===== config.mk =====
export PLATFORM = ihp-sg13g2
export DESIGN_NAME = star_scan_engine_flat
export DESIGN_NICKNAME = d
export VERILOG_FILES = /design/src/rtl/star_scan_engine_if.sv /design/src/rtl/star_scan_engine.sv /design/src/flat_wrapper.sv
export SDC_FILE = /design/constraint.sdc
export NUM_CORES = 1
export LEC_CHECK = 0
export ABC_CLOCK_PERIOD_IN_PS = 2000
export BUFFER_PORTS_ARGS = -buffer_cell sg13g2_buf_2
export CAP_MARGIN = 25
export CORE_ASPECT_RATIO = 0.75
export CORE_UTILIZATION = 40
export CTS_CLUSTER_SIZE = 5
export DETAILED_ROUTE_END_ITERATION = 10
export GPL_ROUTABILITY_DRIVEN = 0
export GPL_TIMING_DRIVEN = 0
export MAX_ROUTING_LAYER = Metal4
export PLACE_DENSITY = 0.69
export SYNTH_ARGS = -nofsm -noshare
export SYNTH_HDL_FRONTEND = slang
export SYNTH_SLANG_ARGS = --single-unit

===== constraint.sdc =====
create_clock -name clk -period 2 [get_ports clk]
set_input_delay 0.2 -clock clk [delete_from_list [all_inputs] [get_ports clk]]
set_output_delay 0.2 -clock clk [all_outputs]
set_load 0.02 [all_outputs]

===== src/rtl/star_scan_engine_if.sv =====
// Pixel-scan bus between the star scan engine, the image RAM read port,
// the scan controller and the downstream star-handling chain.
interface star_scan_engine_if #(
  parameter int X_SZ    = 8,
  parameter int Y_SZ    = 7,
  parameter int ADDR_SZ = 15,
  parameter int COL_SZ  = 3,
  parameter int CNT_SZ  = 8
);
  logic                go;
  logic                load_en;
  logic [X_SZ-1:0]     load_x;
  logic [Y_SZ-1:0]     load_y;
  logic [COL_SZ-1:0]   pix_data;
  logic                star_ack;
  logic                rd_en;
  logic [ADDR_SZ-1:0]  addr_out;
  logic [X_SZ-1:0]     x_out;
  logic [Y_SZ-1:0]     y_out;
  logic                star_found;
  logic                busy;
  logic                scan_done;
  logic [CNT_SZ-1:0]   star_count;

  modport master (
    input  go, load_en, load_x, load_y, pix_data, star_ack,
    output rd_en, addr_out, x_out, y_out, star_found, busy, scan_done, star_count
  );

  modport slave (
    output go, load_en, load_x, load_y, pix_data, star_ack,
    input  rd_en, addr_out, x_out, y_out, star_found, busy, scan_done, star_count
  );
endinterface


===== src/rtl/star_scan_engine.sv =====
// Row-major raster scanner: reads every pixel of the region with a fixed
// read latency and stalls on each threshold hit until downstream acknowledges.
module star_scan_engine #(
  parameter int                X_SZ      = 8,
  parameter int                Y_SZ      = 7,
  parameter int                MAX_X     = 160,
  parameter int                MAX_Y     = 120,
  parameter int                ADDR_SZ   = 15,
  parameter int                COL_SZ    = 3,
  parameter logic [COL_SZ-1:0] THRESHOLD = 3'd0,
  parameter logic [COL_SZ-1:0] MASK      = 3'b111,
  parameter int                RD_LAT    = 1,
  parameter int                CNT_SZ    = 8
) (
  input  logic               clk,
  input  logic               reset,
  star_scan_engine_if.master bus
);

  localparam logic [X_SZ-1:0]   LAST_X    = X_SZ'(MAX_X - 1);
  localparam logic [Y_SZ-1:0]   LAST_Y    = Y_SZ'(MAX_Y - 1);
  localparam logic [CNT_SZ-1:0] CNT_MAX   = {CNT_SZ{1'b1}};
  localparam int                WAIT_CYC  = (RD_LAT > 1) ? RD_LAT - 2 : 0;
  localparam logic [1:0]        WAIT_LAST = 2'(WAIT_CYC);

  typedef enum logic [2:0] {
    IDLE  = 3'd0,
    READ  = 3'd1,
    WAIT  = 3'd2,
    CHECK = 3'd3,
    FOUND = 3'd4,
    DONE  = 3'd5
  } state_t;

  state_t              state_r;
  state_t              next_state_s;
  logic [X_SZ-1:0]     x_r;
  logic [Y_SZ-1:0]     y_r;
  logic [CNT_SZ-1:0]   cnt_r;
  logic [1:0]          wait_r;
  logic                hit_s;
  logic                last_s;
  logic                load_ok_s;
  logic                adv_s;

  assign hit_s     = ((bus.pix_data & MASK) > THRESHOLD);
  assign last_s    = (x_r == LAST_X) && (y_r == LAST_Y);
  assign load_ok_s = ({1'b0, bus.load_x} < (X_SZ+1)'(MAX_X)) &&
                     ({1'b0, bus.load_y} < (Y_SZ+1)'(MAX_Y));

  // State register
  always_ff @(posedge clk) begin
    if (reset) begin
      state_r <= IDLE;
    end else begin
      state_r <= next_state_s;
    end
  end

  // Next-state logic
  always_comb begin
    next_state_s = state_r;
    case (state_r)
      IDLE:    if (bus.go) next_state_s = READ; else next_state_s = IDLE;
      READ:    if (RD_LAT > 1) next_state_s = WAIT; else next_state_s = CHECK;
      WAIT:    if (wait_r == WAIT_LAST) next_state_s = CHECK; else next_state_s = WAIT;
      CHECK: begin
        if (hit_s)       next_state_s = FOUND;
        else if (last_s) next_state_s = DONE;
        else             next_state_s = READ;
      end
      FOUND: begin
        if (!bus.star_ack) next_state_s = FOUND;
        else if (last_s)   next_state_s = DONE;
        else               next_state_s = READ;
      end
      DONE:    next_state_s = IDLE;
      default: next_state_s = IDLE;
    endcase
  end

  // The hit pixel is skipped once acknowledged, never re-read
  always_comb begin
    adv_s = 1'b0;
    if (state_r == CHECK && !hit_s && !last_s) begin
      adv_s = 1'b1;
    end else if (state_r == FOUND && bus.star_ack && !last_s) begin
      adv_s = 1'b1;
    end else begin
      adv_s = 1'b0;
    end
  end

  // Scan position, latency counter and saturating hit counter
  always_ff @(posedge clk) begin
    if (reset) begin
      x_r    <= {X_SZ{1'b0}};
      y_r    <= {Y_SZ{1'b0}};
      cnt_r  <= {CNT_SZ{1'b0}};
      wait_r <= 2'd0;
    end else begin
      wait_r <= (state_r == WAIT) ? wait_r + 2'd1 : 2'd0;
      if (state_r == DONE) begin
        x_r <= {X_SZ{1'b0}};
        y_r <= {Y_SZ{1'b0}};
      end else if (adv_s) begin
        if (x_r == LAST_X) begin
          x_r <= {X_SZ{1'b0}};
          y_r <= y_r + Y_SZ'(1);
        end else begin
          x_r <= x_r + X_SZ'(1);
        end
      end else if (state_r == IDLE && bus.load_en && load_ok_s) begin
        x_r <= bus.load_x;
        y_r <= bus.load_y;
      end
      if (state_r == IDLE && bus.go) begin
        cnt_r <= {CNT_SZ{1'b0}};
      end else if (state_r == CHECK && hit_s && cnt_r != CNT_MAX) begin
        cnt_r <= cnt_r + CNT_SZ'(1);
      end
    end
  end

  // Output decode
  always_comb begin
    bus.rd_en      = 1'b0;
    bus.star_found = 1'b0;
    bus.scan_done  = 1'b0;
    bus.busy       = (state_r != IDLE);
    case (state_r)
      READ:    bus.rd_en      = 1'b1;
      FOUND:   bus.star_found = 1'b1;
      DONE:    bus.scan_done  = 1'b1;
      default: bus.rd_en      = 1'b0;
    endcase
  end

  assign bus.addr_out   = ADDR_SZ'(y_r) * ADDR_SZ'(MAX_X) + ADDR_SZ'(x_r);
  assign bus.x_out      = x_r;
  assign bus.y_out      = y_r;
  assign bus.star_count = cnt_r;

endmodule


===== src/flat_wrapper.sv =====
// flat-port wrapper written by rule: the top's interface ports become plain ports
module star_scan_engine_flat 
#(
  parameter int                X_SZ      = 8,
  parameter int                Y_SZ      = 7,
  parameter int                MAX_X     = 160,
  parameter int                MAX_Y     = 120,
  parameter int                ADDR_SZ   = 15,
  parameter int                COL_SZ    = 3,
  parameter logic [COL_SZ-1:0] THRESHOLD = 3'd0,
  parameter logic [COL_SZ-1:0] MASK      = 3'b111,
  parameter int                RD_LAT    = 1,
  parameter int                CNT_SZ    = 8
)
  (clk, reset, bus_go, bus_load_en, bus_load_x, bus_load_y, bus_pix_data, bus_star_ack, bus_rd_en, bus_addr_out, bus_x_out, bus_y_out, bus_star_found, bus_busy, bus_scan_done, bus_star_count);
  star_scan_engine_if #(.X_SZ(X_SZ), .Y_SZ(Y_SZ), .ADDR_SZ(ADDR_SZ), .COL_SZ(COL_SZ), .CNT_SZ(CNT_SZ)) bus_i ();
  input  logic clk;
  input  logic reset;
  input wire logic [$bits(bus_i.go)-1:0] bus_go;
  input wire logic [$bits(bus_i.load_en)-1:0] bus_load_en;
  input wire logic [$bits(bus_i.load_x)-1:0] bus_load_x;
  input wire logic [$bits(bus_i.load_y)-1:0] bus_load_y;
  input wire logic [$bits(bus_i.pix_data)-1:0] bus_pix_data;
  input wire logic [$bits(bus_i.star_ack)-1:0] bus_star_ack;
  output wire logic [$bits(bus_i.rd_en)-1:0] bus_rd_en;
  output wire logic [$bits(bus_i.addr_out)-1:0] bus_addr_out;
  output wire logic [$bits(bus_i.x_out)-1:0] bus_x_out;
  output wire logic [$bits(bus_i.y_out)-1:0] bus_y_out;
  output wire logic [$bits(bus_i.star_found)-1:0] bus_star_found;
  output wire logic [$bits(bus_i.busy)-1:0] bus_busy;
  output wire logic [$bits(bus_i.scan_done)-1:0] bus_scan_done;
  output wire logic [$bits(bus_i.star_count)-1:0] bus_star_count;
  assign bus_i.go = bus_go;
  assign bus_i.load_en = bus_load_en;
  assign bus_i.load_x = bus_load_x;
  assign bus_i.load_y = bus_load_y;
  assign bus_i.pix_data = bus_pix_data;
  assign bus_i.star_ack = bus_star_ack;
  assign bus_rd_en = bus_i.rd_en;
  assign bus_addr_out = bus_i.addr_out;
  assign bus_x_out = bus_i.x_out;
  assign bus_y_out = bus_i.y_out;
  assign bus_star_found = bus_i.star_found;
  assign bus_busy = bus_i.busy;
  assign bus_scan_done = bus_i.scan_done;
  assign bus_star_count = bus_i.star_count;
  star_scan_engine #(.X_SZ(X_SZ), .Y_SZ(Y_SZ), .MAX_X(MAX_X), .MAX_Y(MAX_Y), .ADDR_SZ(ADDR_SZ), .COL_SZ(COL_SZ), .THRESHOLD(THRESHOLD), .MASK(MASK), .RD_LAT(RD_LAT), .CNT_SZ(CNT_SZ)) u_core (.clk(clk), .reset(reset), .bus(bus_i));
endmodule

* Word-level counts from Yosys, hierarchy flattened
Index checks and enable logic that the tools add are counted.
** Storage, ports and cells
- Output and inout bits :: 42
- Logic and storage cells :: 62
- Input port bits :: 23
- Register bits after elaboration :: 28
** Cells by class
- Multiply operators :: 1
- Order comparisons :: 3
- Add/sub/neg operators :: 5
- Bitwise gates (word level) :: 1
- Reductions and logical operators :: 21
- Mux-type cells :: 17
- Equal/unequal tests :: 9
** Operator list (number)
- $mux W8 :: 3
- $mux W7 :: 3
- $add A8 B1 Y8 const B :: 2
- $add A15 B8 Y15 :: 1
- $pmux W3 S5 :: 1
- $logic_and A1 B1 Y1 :: 11
- $mul A7 B3 Y10 const B :: 1
- $mux W3 :: 3
- $eq A8 B8 Y1 const B :: 1
- $lt A8 B8 Y1 const B :: 1
- $ne A8 B8 Y1 const B :: 1
- $add A7 B1 Y7 const B :: 1
- $eq A7 B7 Y1 const B :: 1
- $lt A7 B7 Y1 const B :: 1
- $mux W1 :: 7
- $eq A3 B2 Y1 const B :: 2
- $eq A3 B3 Y1 const B :: 2
- $reduce_or A2 Y1 :: 3
- $eq A3 B1 Y1 const B :: 1
- $gt A3 B1 Y1 const B :: 1
- $logic_not A3 Y1 :: 1
- $reduce_bool A3 Y1 :: 1
- $add A2 B1 Y2 const B :: 1
- $logic_not A1 Y1 :: 2
- other kinds (5) :: 5

* Longest topological paths before layout
Gate-level depths: netlist of the first run.
- Depth after elaboration :: 8
- Depth in mapped cells :: 9
- Mapped depth without buffers :: 6

* Worst setup path before layout of the first run
Ideal clock, no wire load.
- Kind :: register to output
- From :: register u_core.x_r[5], in the netlist u_core.bus.x_out[5]
- To :: output port bus_addr_out[13]
- Data required time :: 1.800 ns
- Slack :: 0.471 ns
- Path buffers :: 1
- Data arrival time :: 1.329 ns
- Cell stages (with the launch flop) :: 8
- Cells stage by stage :: dfrbpq_1 -> buf_2 -> nand3b_1 -> a22oi_1 -> a21oi_1 -> nor4_2 -> nand3b_1 -> xor2_1
** Between the ends
- Word-level cells in the longest chain between the ends :: 1
** RTL lines
- start, declared :: line star_scan_engine.sv:37 : logic [X_SZ-1:0] x_r;
- start signal, assigned :: line star_scan_engine.sv:97 : x_r <= {X_SZ{1'b0}};
- start signal, assigned :: line star_scan_engine.sv:104 : x_r <= {X_SZ{1'b0}};
- start signal, assigned :: line star_scan_engine.sv:108 : x_r <= {X_SZ{1'b0}};
- $add A15 B8 Y15 :: line star_scan_engine.sv:139 : assign bus.addr_out = ADDR_SZ'(y_r) * ADDR_SZ'(MAX_X) + ADDR_SZ'(x_r);
- end, declared :: line flat_wrapper.sv:26 : output wire logic [$bits(bus_i.addr_out)-1:0] bus_addr_out;
No other way between the ends.

* Final worst setup path of the first run
- From :: register u_core.y_r[0], in the netlist u_core.bus.y_out[0]
- To :: output port bus_addr_out[12]
** Between the ends
- Word-level cells in the longest chain between the ends :: 2
** RTL lines
- start, declared :: line star_scan_engine.sv:38 : logic [Y_SZ-1:0] y_r;
- start signal, assigned :: line star_scan_engine.sv:98 : y_r <= {Y_SZ{1'b0}};
- start signal, assigned :: line star_scan_engine.sv:105 : y_r <= {Y_SZ{1'b0}};
- start signal, assigned :: line star_scan_engine.sv:109 : y_r <= y_r + Y_SZ'(1);
- $mul A7 B3 Y10 :: line star_scan_engine.sv:139
- $add A15 B8 Y15 :: line star_scan_engine.sv:139
No other way between the ends.

==> flow_metrics.py, run 1 <==
metrics = {
    "worst_setup_path": {
        "crit_path_cell_trace": "buf_2 > buf_1 > nand3b_1 > a22oi_1 > a21oi_2 > nor4_2 > buf_1 > nand2b_1 > xnor2_1 > buf_2",
        "element_type_at_the_critical_path_end": "primary output",
        "startpoint_type": "flip-flop",
        "cpMaxStageDelayCell": "sg13g2_dfrbpq_1",
        "worstSetupPathType": "flip-flop to primary output",
        "critPathMaxFanout": 8,
        "reg2reg_setup_slack_ps": 130,
        "req_time_crit_path_ps": 1800,
        "critical_path_arrival_ps": 1700,
        "max_stage_delay_ps": 190,
    },
    "routing": {
        "routed-wl-metal4_um": 336,
        "vias_per_cell": 5.92,
        "drt-total-wl_mm": 10.1,
        "route.vias.total": 2576,
        "drtIter0Drc": 163,
        "wl_metal3_mm": 4.81,
        "drt_pre_antenna_iters": 4,
        "route.layer.metal2.wl_mm": 4.95,
        "routed_wire_length_per_instance_um": 23.2,
        "drc": 0,
        "antenna_violating_nets_remaining": 0,
    },
    "cts": {
        "clock_tree_from_tritoncts": "done",
        "tritoncts.num_buffers": 5,
        "clock_sinks": 28,
        "insertion_delay_ps": 200,
        "clk_pin_slew_worst_paths_ps": 50,
        "cts_max_path_buffers": 2,
        "cts_root_buf": "sg13g2_buf_4",
        "cts_htree_levels": 2,
    },
    "place": {
        "place_inst": 424,
        "placed_area_um2": 5090,
        "io_buffer_count": 64,
        "post_placement_worst_setup_slack_ps": -187,
        "hpwlAfterDp_mm": 8.07,
    },
    "sta": {
        "final_hold_viol_count": 0,
        "period_minus_ws_final_ps": 1900,
        "finalSetupViolations": 0,
        "timing.fmax_ghz": 0.528,
        "final_critical_path_setup_slack_ps": 105,
        "slew-limit-headroom_pct": 87.4,
        "finalCritPeriodShare_pct": 94.8,
        "setup_total_negative_slack_ps": 0,
        "worst_clock_skew_ps": 7.33,
        "timing_max_transition_violations_final": 0,
        "finalHoldWorstSlack_ps": 167,
        "max_fanout_violation_count": 0,
        "max_slew.worst_pin.slew_ps": 316,
    },
    "status": {
        "run_status": "completed",
    },
    "pwr": {
        "power_density_nw_per_um2": 252,
        "total_leakage_power_nw": 335,
        "report.power.total_mw": 1.33,
        "max-vdd-ir-drop_mv": 3.89,
    },
    "floorplanning": {
        "ioPinCount": 65,
        "floorplan.die_area_um2": 19000,
        "core_region_area_um2": 10300,
        "num_tap_cells": 0,
        "fp-row-count": 23,
        "fp.dieW_um": 153,
        "floorplan.initialDensity_pct": 40.9,
        "chipHeight_um": 124,
    },
    "finish": {
        "finalNonFillerCells": 435,
        "post-route-cell-area_um2": 5260,
        "num-fill-cells": 627,
        "nNetsFinal": 460,
        "insertedDiodeCount": 0,
        "post_route_cells_drive_above_1_share_pct": 23.2,
        "final_util_pct": 51.2,
        "synthToLayoutAreaGrowth_pct": 25.1,
    },
    "yosys": {
        "yosysTopAreaCell": "sg13g2_dfrbpq_1",
        "synth_seq_cells": 28,
        "netlist_instances": 317,
        "ys_top_cells_by_area": "sg13g2_dfrbpq_1, sg13g2_a21oi_1, sg13g2_nor2_1, sg13g2_o21ai_1, sg13g2_xnor2_1",
        "post_synth_instance_area_um2": 4200,
        "synth_cell_types": 36,
        "netlist.area_leader.share_pct": 32.6,
        "synth_warnings": 1,
        "synth.avg_cell_area_um2": 13.3,
        "synth_sequential_area_ratio_pct": 32.6,
    },
    "global_routing": {
        "via_count_of_the_first_global_routing_pass": 2729,
        "grt_max_degree": 9,
        "globalRouteTotalUtil_pct": 10.1,
        "globalRoute.totalOverflow": 0,
        "grt_antenna_before_repair": 0,
        "grt_pass1_wl_mm": 16.5,
    },
    "flow_run": {
        "cap_violations": 0,
    },
    "worst_hold_path": {
        "hold_path_class": "primary input to flip-flop",
    },
}
[placed cells by master, fill, tap and decap left out, types with 7 or more instances in the layout]
master           count
sg13g2_o21ai_1      23
sg13g2_nor3_1       12
sg13g2_dfrbpq_1     28
sg13g2_buf_4         7
sg13g2_a22oi_1      12
sg13g2_nor2_1       36
sg13g2_nand3_1      14
sg13g2_nand2_1      20
sg13g2_nand4_1       7
sg13g2_tiehi        28
sg13g2_buf_2        77
sg13g2_inv_1        18
sg13g2_xor2_1        9
sg13g2_buf_1        28
sg13g2_or2_1         8
sg13g2_xnor2_1      13
sg13g2_a21oi_1      35
[worst max-delay path, delay by kind of cell (launching register included)]
kind,cells,cell delay (ps)
buf+inv,4,460
simple gates,3,410
compound gates,2,330
xor+xnor,1,100
flops,1,190
[power breakdown]
| part | switching (mW) | internal (mW) |
|---|---|---|
| combinational | 0.180 | 0.124 |
| sequential | 0.0227 | 0.789 |
| clock | 0.116 | 0.0927 |
[worst paths after layout]
check	startpoint	to	cells past startpoint
min reg2reg	u_core.wait_r[0]	u_core.wait_r[0]	1
min	reset	u_core.state_r[0]	2
max	u_core.bus.y_out[0]	bus_addr_out[12]	10
max reg2reg	u_core.bus.y_out[0]	u_core.bus.x_out[5]	12
[Yosys cell counts]
cell type / count
sg13g2_a21o_1: 6
sg13g2_a21oi_1: 36
sg13g2_a21oi_2: 2
sg13g2_a221oi_1: 6
sg13g2_a22oi_1: 12
sg13g2_and2_1: 6
sg13g2_and3_1: 3
sg13g2_and4_1: 4
sg13g2_and4_2: 1
sg13g2_buf_1: 17
sg13g2_buf_16: 1
sg13g2_buf_2: 3
sg13g2_buf_4: 1
sg13g2_buf_8: 1
sg13g2_dfrbpq_1: 28
sg13g2_inv_1: 18
sg13g2_mux2_1: 2
sg13g2_nand2_1: 20
sg13g2_nand2b_1: 6
sg13g2_nand3_1: 14
sg13g2_nand3b_1: 3
sg13g2_nand4_1: 7
sg13g2_nor2_1: 37
sg13g2_nor2_2: 2
sg13g2_nor2b_1: 4
sg13g2_nor3_1: 12
sg13g2_nor3_2: 3
sg13g2_nor4_1: 3
sg13g2_nor4_2: 2
sg13g2_o21ai_1: 23
sg13g2_or2_1: 8
sg13g2_or2_2: 2
sg13g2_or4_1: 1
sg13g2_tiehi: 1
sg13g2_xnor2_1: 13
sg13g2_xor2_1: 9
[registers in the layout, indices dropped and copies added, names as in the netlist]
register,flops
u_core.wait_r,2
u_core.bus.x_out,8
u_core.state_r,3
u_core.bus.y_out,7
u_core.bus.star_count,8
[logic make-up (layout without fill, tap and decap cells)]
kind of cell	count (synthesis)	in the layout	share of synthesized area (%)
other	1	28	0.173
flip-flops	28	28	32.6
AND/OR/NAND/NOR	138	138	30.4
multiplexers	2	2	0.864
AO/OA/AOI/OAI	85	85	20.4
buffers and inverters	41	132	7.90
XOR/XNOR	22	22	7.60
[final cells by class]
cell class	instances	area, um2	share of cell area [%]
inverters	18	98.0	1.86
multi-input cells	247	2510	47.8
repair buffers	86	766	14.6
clock buffers	5	72.6	1.38
plain buffers	23	234	4.45
flip-flops and latches	28	1370	26.1
tie cells	28	203	3.87
[metal layers]
metal,GRT usage (%),part of all wire (%)
Metal2,16.7,49
Metal3,12.5,48
Metal4,0.265,3.3
Metal5,-,0
[what timing repair did]
item / in CTS / in global routing
hold buffers: 0 / 0
setup buffers: 3 / 3
pin swaps: 3 / 5
gates resized for setup: 2 / 13
setup endpoints to repair: 10 / 13
(Power assumes the default switching activity.)
==> inputs of run 2 (changes only) <==
--- a/config.mk
+++ b/config.mk
@@ -7,9 +7,10 @@
 export LEC_CHECK = 0
 export ABC_CLOCK_PERIOD_IN_PS = 2000
 export BUFFER_PORTS_ARGS = -buffer_cell sg13g2_buf_2
-export CAP_MARGIN = 25
+export CAP_MARGIN = 20
 export CORE_ASPECT_RATIO = 0.75
 export CORE_UTILIZATION = 40
+export CTS_BUF_LIST = sg13g2_buf_16
 export CTS_CLUSTER_SIZE = 5
 export DETAILED_ROUTE_END_ITERATION = 10
 export GPL_ROUTABILITY_DRIVEN = 0
==> flow_metrics.py, run 2 (synthesized netlist as in run 1, its figures left out) <==
metrics = {
    "place": {
        "hpwlAfterDp_mm": 8.07,
        "placed_area_um2": 5090,
        "io_buffer_count": 64,
        "place_inst": 424,
    },
    "cts": {
        "cts_htree_levels": 2,
        "tritoncts.num_buffers": 5,
        "clock_tree_from_tritoncts": "done",
        "cts_root_buf": "sg13g2_buf_16",
        "clk_pin_slew_worst_paths_ps": 20,
        "insertion_delay_ps": 130,
        "cts_max_path_buffers": 2,
        "clock_sinks": 28,
    },
    "routing": {
        "antenna_violating_nets_remaining": 0,
        "vias_per_cell": 5.97,
        "route.vias.total": 2601,
        "drt_pre_antenna_iters": 4,
        "routed_wire_length_per_instance_um": 23.1,
        "drc": 0,
        "drtIter0Drc": 177,
        "drt-total-wl_mm": 10.1,
    },
    "floorplanning": {
        "num_tap_cells": 0,
        "fp.dieW_um": 153,
        "ioPinCount": 65,
        "chipHeight_um": 124,
        "core_region_area_um2": 10300,
        "floorplan.initialDensity_pct": 40.9,
        "fp-row-count": 23,
        "floorplan.die_area_um2": 19000,
    },
    "worst_setup_path": {
        "family_of_cells_with_the_greatest_summed_delay_on_the_critical_path": "buffers and inverters",
        "reg2reg_from": "u_core.bus.y_out[2]",
        "req_time_crit_path_ps": 2000,
        "reg2reg_setup_slack_ps": 150,
        "element_type_at_the_critical_path_end": "flip-flop",
        "critical_path.most_common_cell": "sg13g2_buf_2",
        "startpoint_type": "flip-flop",
        "crit_path_cell_trace": "buf_2 > buf_1 > nand3_1 > nor4_2 > a22oi_1 > buf_4 > buf_2 > buf_16 > buf_2 > a21oi_2 > a21oi_1 > nor3_2",
        "setup.worst_path.start": "u_core.bus.y_out[2]",
        "path_depth": 12,
        "worst-r2r-cell-count": 12,
        "critPathMaxFanout": 8,
        "cpMaxStageDelayCell": "sg13g2_nor4_2",
        "critical_path_arrival_ps": 1850,
        "worstSetupPathType": "flip-flop to flip-flop",
        "critical_path.n_buffers_inverters": 6,
        "max_stage_delay_ps": 220,
    },
    "worst_hold_path": {
        "hold_path_class": "primary input to flip-flop",
        "hold_depth": 2,
        "worstHoldStart": "reset",
    },
    "flow_run": {
        "cap_violations": 0,
    },
    "sta": {
        "timing_max_transition_violations_final": 0,
        "timing.fmax_ghz": 0.541,
        "period_minus_ws_final_ps": 1850,
        "grt_setup_unrepaired": "no",
        "max_slew.worst_pin.slew_ps": 322,
        "finalCritPeriodShare_pct": 92.4,
        "slew-limit-headroom_pct": 87.2,
        "worst_clock_skew_ps": 2.42,
        "finalSetupViolations": 0,
        "final_hold_viol_count": 0,
        "max_fanout_violation_count": 0,
        "finalHoldWorstSlack_ps": 235,
    },
    "global_routing": {
        "globalRoute.totalOverflow": 0,
        "via_count_of_the_first_global_routing_pass": 2728,
        "grt_max_degree": 9,
        "grtUsagemetal2_pct": 16.7,
        "globalRouteTotalUtil_pct": 9.99,
        "grt_pass1_wl_mm": 16.5,
        "busiest_layer": "Metal2",
        "metal3_usage_pct": 12.3,
        "grt_antenna_before_repair": 0,
        "gr-usage-metal4_pct": 0.217,
    },
    "finish": {
        "nNetsFinal": 461,
        "post_route_cells_drive_above_1_share_pct": 22.5,
        "final_util_pct": 52.7,
        "finalNonFillerCells": 436,
        "insertedDiodeCount": 0,
        "post-route-cell-area_um2": 5410,
        "synthToLayoutAreaGrowth_pct": 28.6,
        "final_cell_mix": "sg13g2_buf_2, sg13g2_nor2_1, sg13g2_a21oi_1",
        "layout_commonest_cell": "sg13g2_buf_2",
    },
    "pwr": {
        "max-vdd-ir-drop_mv": 3.29,
        "power_density_nw_per_um2": 303,
        "total_leakage_power_nw": 331,
    },
    "status": {
        "run_status": "completed",
    },
}
## run 2: cell types whose count changed in the layout (fill, tap and decap cells not counted)
cell / delta
sg13g2_buf_4: -6
sg13g2_nor2_1: +1
sg13g2_buf_16: +5
sg13g2_buf_2: -1
sg13g2_nor2_2: -1
sg13g2_buf_1: +3
## run 2: cell type report
type	count	area, um2
fill	616	4860
multi-input combinational	247	2510
sequential	28	1370
timing repair buffer	87	764
buffer	23	234
clock buffer	5	227
tie	28	203
inverter	18	98.0
## run 2: metal layers
layer,vias up,wire [um]
Metal1,1344,-
Metal5,-,0
Metal4,0,351
Metal2,1170,4870
Metal3,87,4850
## run 2: metrics by stage
step / power (mW) / setup TNS, ps / worst slack [ps]
floorplan: 1.01 / 0 / 472
global placement: 1.11 / 0 / 289
detailed placement: 1.12 / -1010 / -187
CTS: 1.64 / 0 / 11.4
global route: 1.70 / 0 / 17.6
finish: 1.64 / 0 / 151
## run 2: worst reg2reg max path, stage delays in order, from the launching register on
cell	delay [ps]
sg13g2_dfrbpq_1	180
sg13g2_buf_2	80
sg13g2_buf_1	150
sg13g2_nand3_1	200
sg13g2_nor4_2	220
sg13g2_a22oi_1	150
sg13g2_buf_4	110
sg13g2_buf_2	140
sg13g2_buf_16	110
sg13g2_buf_2	130
sg13g2_a21oi_2	80
sg13g2_a21oi_1	60
sg13g2_nor3_2	120
## run 2: path summary, 6_finish.rpt
path | endpoint
setup / recovery | u_core.bus.x_out[5]
setup reg to reg | u_core.bus.x_out[5]
hold / removal | u_core.state_r[0]
hold reg to reg | u_core.wait_r[0]
## run 2: power by group
part           internal [mW]  switching, mW
Combinational          0.123          0.180
Clock                  0.364          0.154
Sequential             0.794         0.0231
Total                   1.28          0.357
## run 2: what timing repair did
action | in CTS | in global routing
setup endpoints to repair | 8 | 12
hold buffers | 0 | 0
gates resized for setup | 1 | 10
setup buffers | 2 | 5
pin swaps | 2 | 5
==> inputs of run 3 (changes only) <==
--- a/config.mk
+++ b/config.mk
@@ -17,6 +17,7 @@
 export GPL_TIMING_DRIVEN = 0
 export MAX_ROUTING_LAYER = Metal4
 export PLACE_DENSITY = 0.69
+export RECOVER_POWER = 100
 export SYNTH_ARGS = -nofsm -noshare
 export SYNTH_HDL_FRONTEND = slang
 export SYNTH_SLANG_ARGS = --single-unit
==> flow_metrics.py, run 3 (synthesized netlist as in run 1, its figures left out) <==
metrics = {
    "status": {
        "run_status": "completed",
    },
    "sta": {
        "finalHoldWorstSlack_ps": 235,
        "slew-limit-headroom_pct": 87.3,
        "final_hold_viol_count": 0,
        "grt_setup_unrepaired": "no",
        "period_minus_ws_final_ps": 1850,
        "worst_clock_skew_ps": 2.51,
        "timing_max_transition_violations_final": 0,
        "finalCritPeriodShare_pct": 92.5,
        "final_critical_path_setup_slack_ps": 150,
        "max_slew.worst_pin.slew_ps": 318,
        "timing.fmax_ghz": 0.541,
        "finalSetupViolations": 0,
        "max_fanout_violation_count": 0,
    },
    "cts": {
        "clk_pin_slew_worst_paths_ps": 20,
        "clock_sinks": 28,
        "hold_buffers": 0,
        "cts_htree_levels": 2,
        "cts_max_path_buffers": 2,
        "clock_tree_from_tritoncts": "done",
        "tritoncts.num_buffers": 5,
        "cts_root_buf": "sg13g2_buf_16",
        "insertion_delay_ps": 130,
    },
    "global_routing": {
        "grt_max_degree": 9,
        "via_count_of_the_first_global_routing_pass": 2728,
        "globalRoute.totalOverflow": 0,
        "grt_antenna_before_repair": 0,
        "globalRouteTotalUtil_pct": 9.99,
        "grt_pass1_wl_mm": 16.5,
    },
    "floorplanning": {
        "ioPinCount": 65,
        "chipHeight_um": 124,
        "fp-row-count": 23,
        "core_region_area_um2": 10300,
        "num_tap_cells": 0,
        "floorplan.die_area_um2": 19000,
        "floorplan.initialDensity_pct": 40.9,
        "fp.dieW_um": 153,
    },
    "routing": {
        "drt_pre_antenna_iters": 4,
        "antenna_violating_nets_remaining": 0,
        "drtIter0Drc": 167,
        "vias_per_cell": 5.97,
        "route.vias.total": 2602,
        "routed_wire_length_per_instance_um": 23.0,
        "drc": 0,
        "drt-total-wl_mm": 10.0,
    },
    "worst_hold_path": {
        "hold_path_class": "primary input to flip-flop",
        "hold_depth": 2,
    },
    "finish": {
        "post-route-cell-area_um2": 5340,
        "num-fill-cells": 638,
        "insertedDiodeCount": 0,
        "multi_input_area_um2": 2500,
        "synthToLayoutAreaGrowth_pct": 27.1,
        "final-seq-area_um2": 1370,
        "post_route_cells_drive_above_1_share_pct": 14.4,
        "final_cell_mix": "sg13g2_buf_1, sg13g2_buf_2, sg13g2_nor2_1",
        "nNetsFinal": 461,
        "layout_commonest_cell": "sg13g2_buf_1",
    },
    "place": {
        "placed_area_um2": 5090,
        "io_buffer_count": 64,
        "post_placement_worst_setup_slack_ps": -187,
        "hpwlAfterDp_mm": 8.07,
    },
    "worst_setup_path": {
        "critical_path_arrival_ps": 1650,
        "critPathMaxFanout": 8,
        "startpoint_type": "flip-flop",
        "worstSetupPathType": "flip-flop to primary output",
        "worst-r2r-cell-count": 12,
        "element_type_at_the_critical_path_end": "primary output",
        "req_time_crit_path_ps": 1800,
    },
    "pwr": {
        "power_density_nw_per_um2": 305,
        "report.power.total_mw": 1.63,
        "max-vdd-ir-drop_mv": 3.25,
        "total_leakage_power_nw": 328,
    },
    "flow_run": {
        "cap_violations": 0,
    },
}
[run 3: changes by cell type in the layout (fill, tap and decap cells not counted)]
cell and change:
sg13g2_buf_1 +34, sg13g2_buf_2 -34, sg13g2_nor2_1 +1, sg13g2_nor2_2 -1
[run 3: critical path, cell delays in order, from the launching register on]
cell             delay [ps]
sg13g2_dfrbpq_1         170
sg13g2_buf_1             90
sg13g2_buf_1            160
sg13g2_nand3b_1         170
sg13g2_a22oi_1          220
sg13g2_a21oi_2          140
sg13g2_nor4_2           170
sg13g2_buf_1            120
sg13g2_nand2b_1          70
sg13g2_xnor2_1          100
sg13g2_buf_2            110
[run 3: cell type report]
class	instances	share of cell area (%)
inverter	18	1.83
multi-input combinational	247	46.9
timing repair buffer	87	13.2
sequential	28	25.7
tie	28	3.81
clock buffer	5	4.25
buffer	23	4.35
[run 3: what timing repair did]
action / 4_1_cts / 5_1_grt
setup endpoints to repair: 8 / 12
setup buffers: 2 / 5
pin swaps: 2 / 5
resized for setup: 1 / 10
[run 3: final timing paths]
path                            start                   to  slack (ps)
setup / recovery  u_core.bus.y_out[0]     bus_addr_out[12]         150
hold / removal                  reset    u_core.state_r[0]         230
hold reg to reg      u_core.wait_r[0]     u_core.wait_r[0]         280
setup reg to reg  u_core.bus.y_out[0]  u_core.bus.x_out[5]         170
[run 3: report_power, final]
part / internal [mW] / switching (mW) / total [mW]
sequential: 0.794 / 0.0224 / 0.817
clock: 0.364 / 0.154 / 0.518
combinational: 0.116 / 0.179 / 0.295
total: 1.27 / 0.356 / 1.63
[run 3: metrics by stage]
| step | std cells | util [%] | setup TNS [ps] |
|---|---|---|---|
| 2_1_floorplan | 344 | - | 0 |
| 5_1_grt | 436 | 52.0 | 0 |
| 6_report | 436 | 52.0 | 0 |
| 3_5_place_dp | 424 | 49.6 | -1010 |
| 3_3_place_gp | 408 | 48.5 | 0 |
| 4_1_cts | 431 | 52.1 | 0 |
[run 3: routing by layer]
| metal | track usage [%] | up-vias | share of wire [%] | wire, um |
|---|---|---|---|---|
| Metal1 | - | 1343 | - | - |
| Metal3 | 12.3 | 84 | 49 | 4860 |
| Metal2 | 16.7 | 1175 | 48 | 4780 |
| Metal5 | - | - | 0 | 0 |
| Metal4 | 0.217 | 0 | 3.7 | 370 |
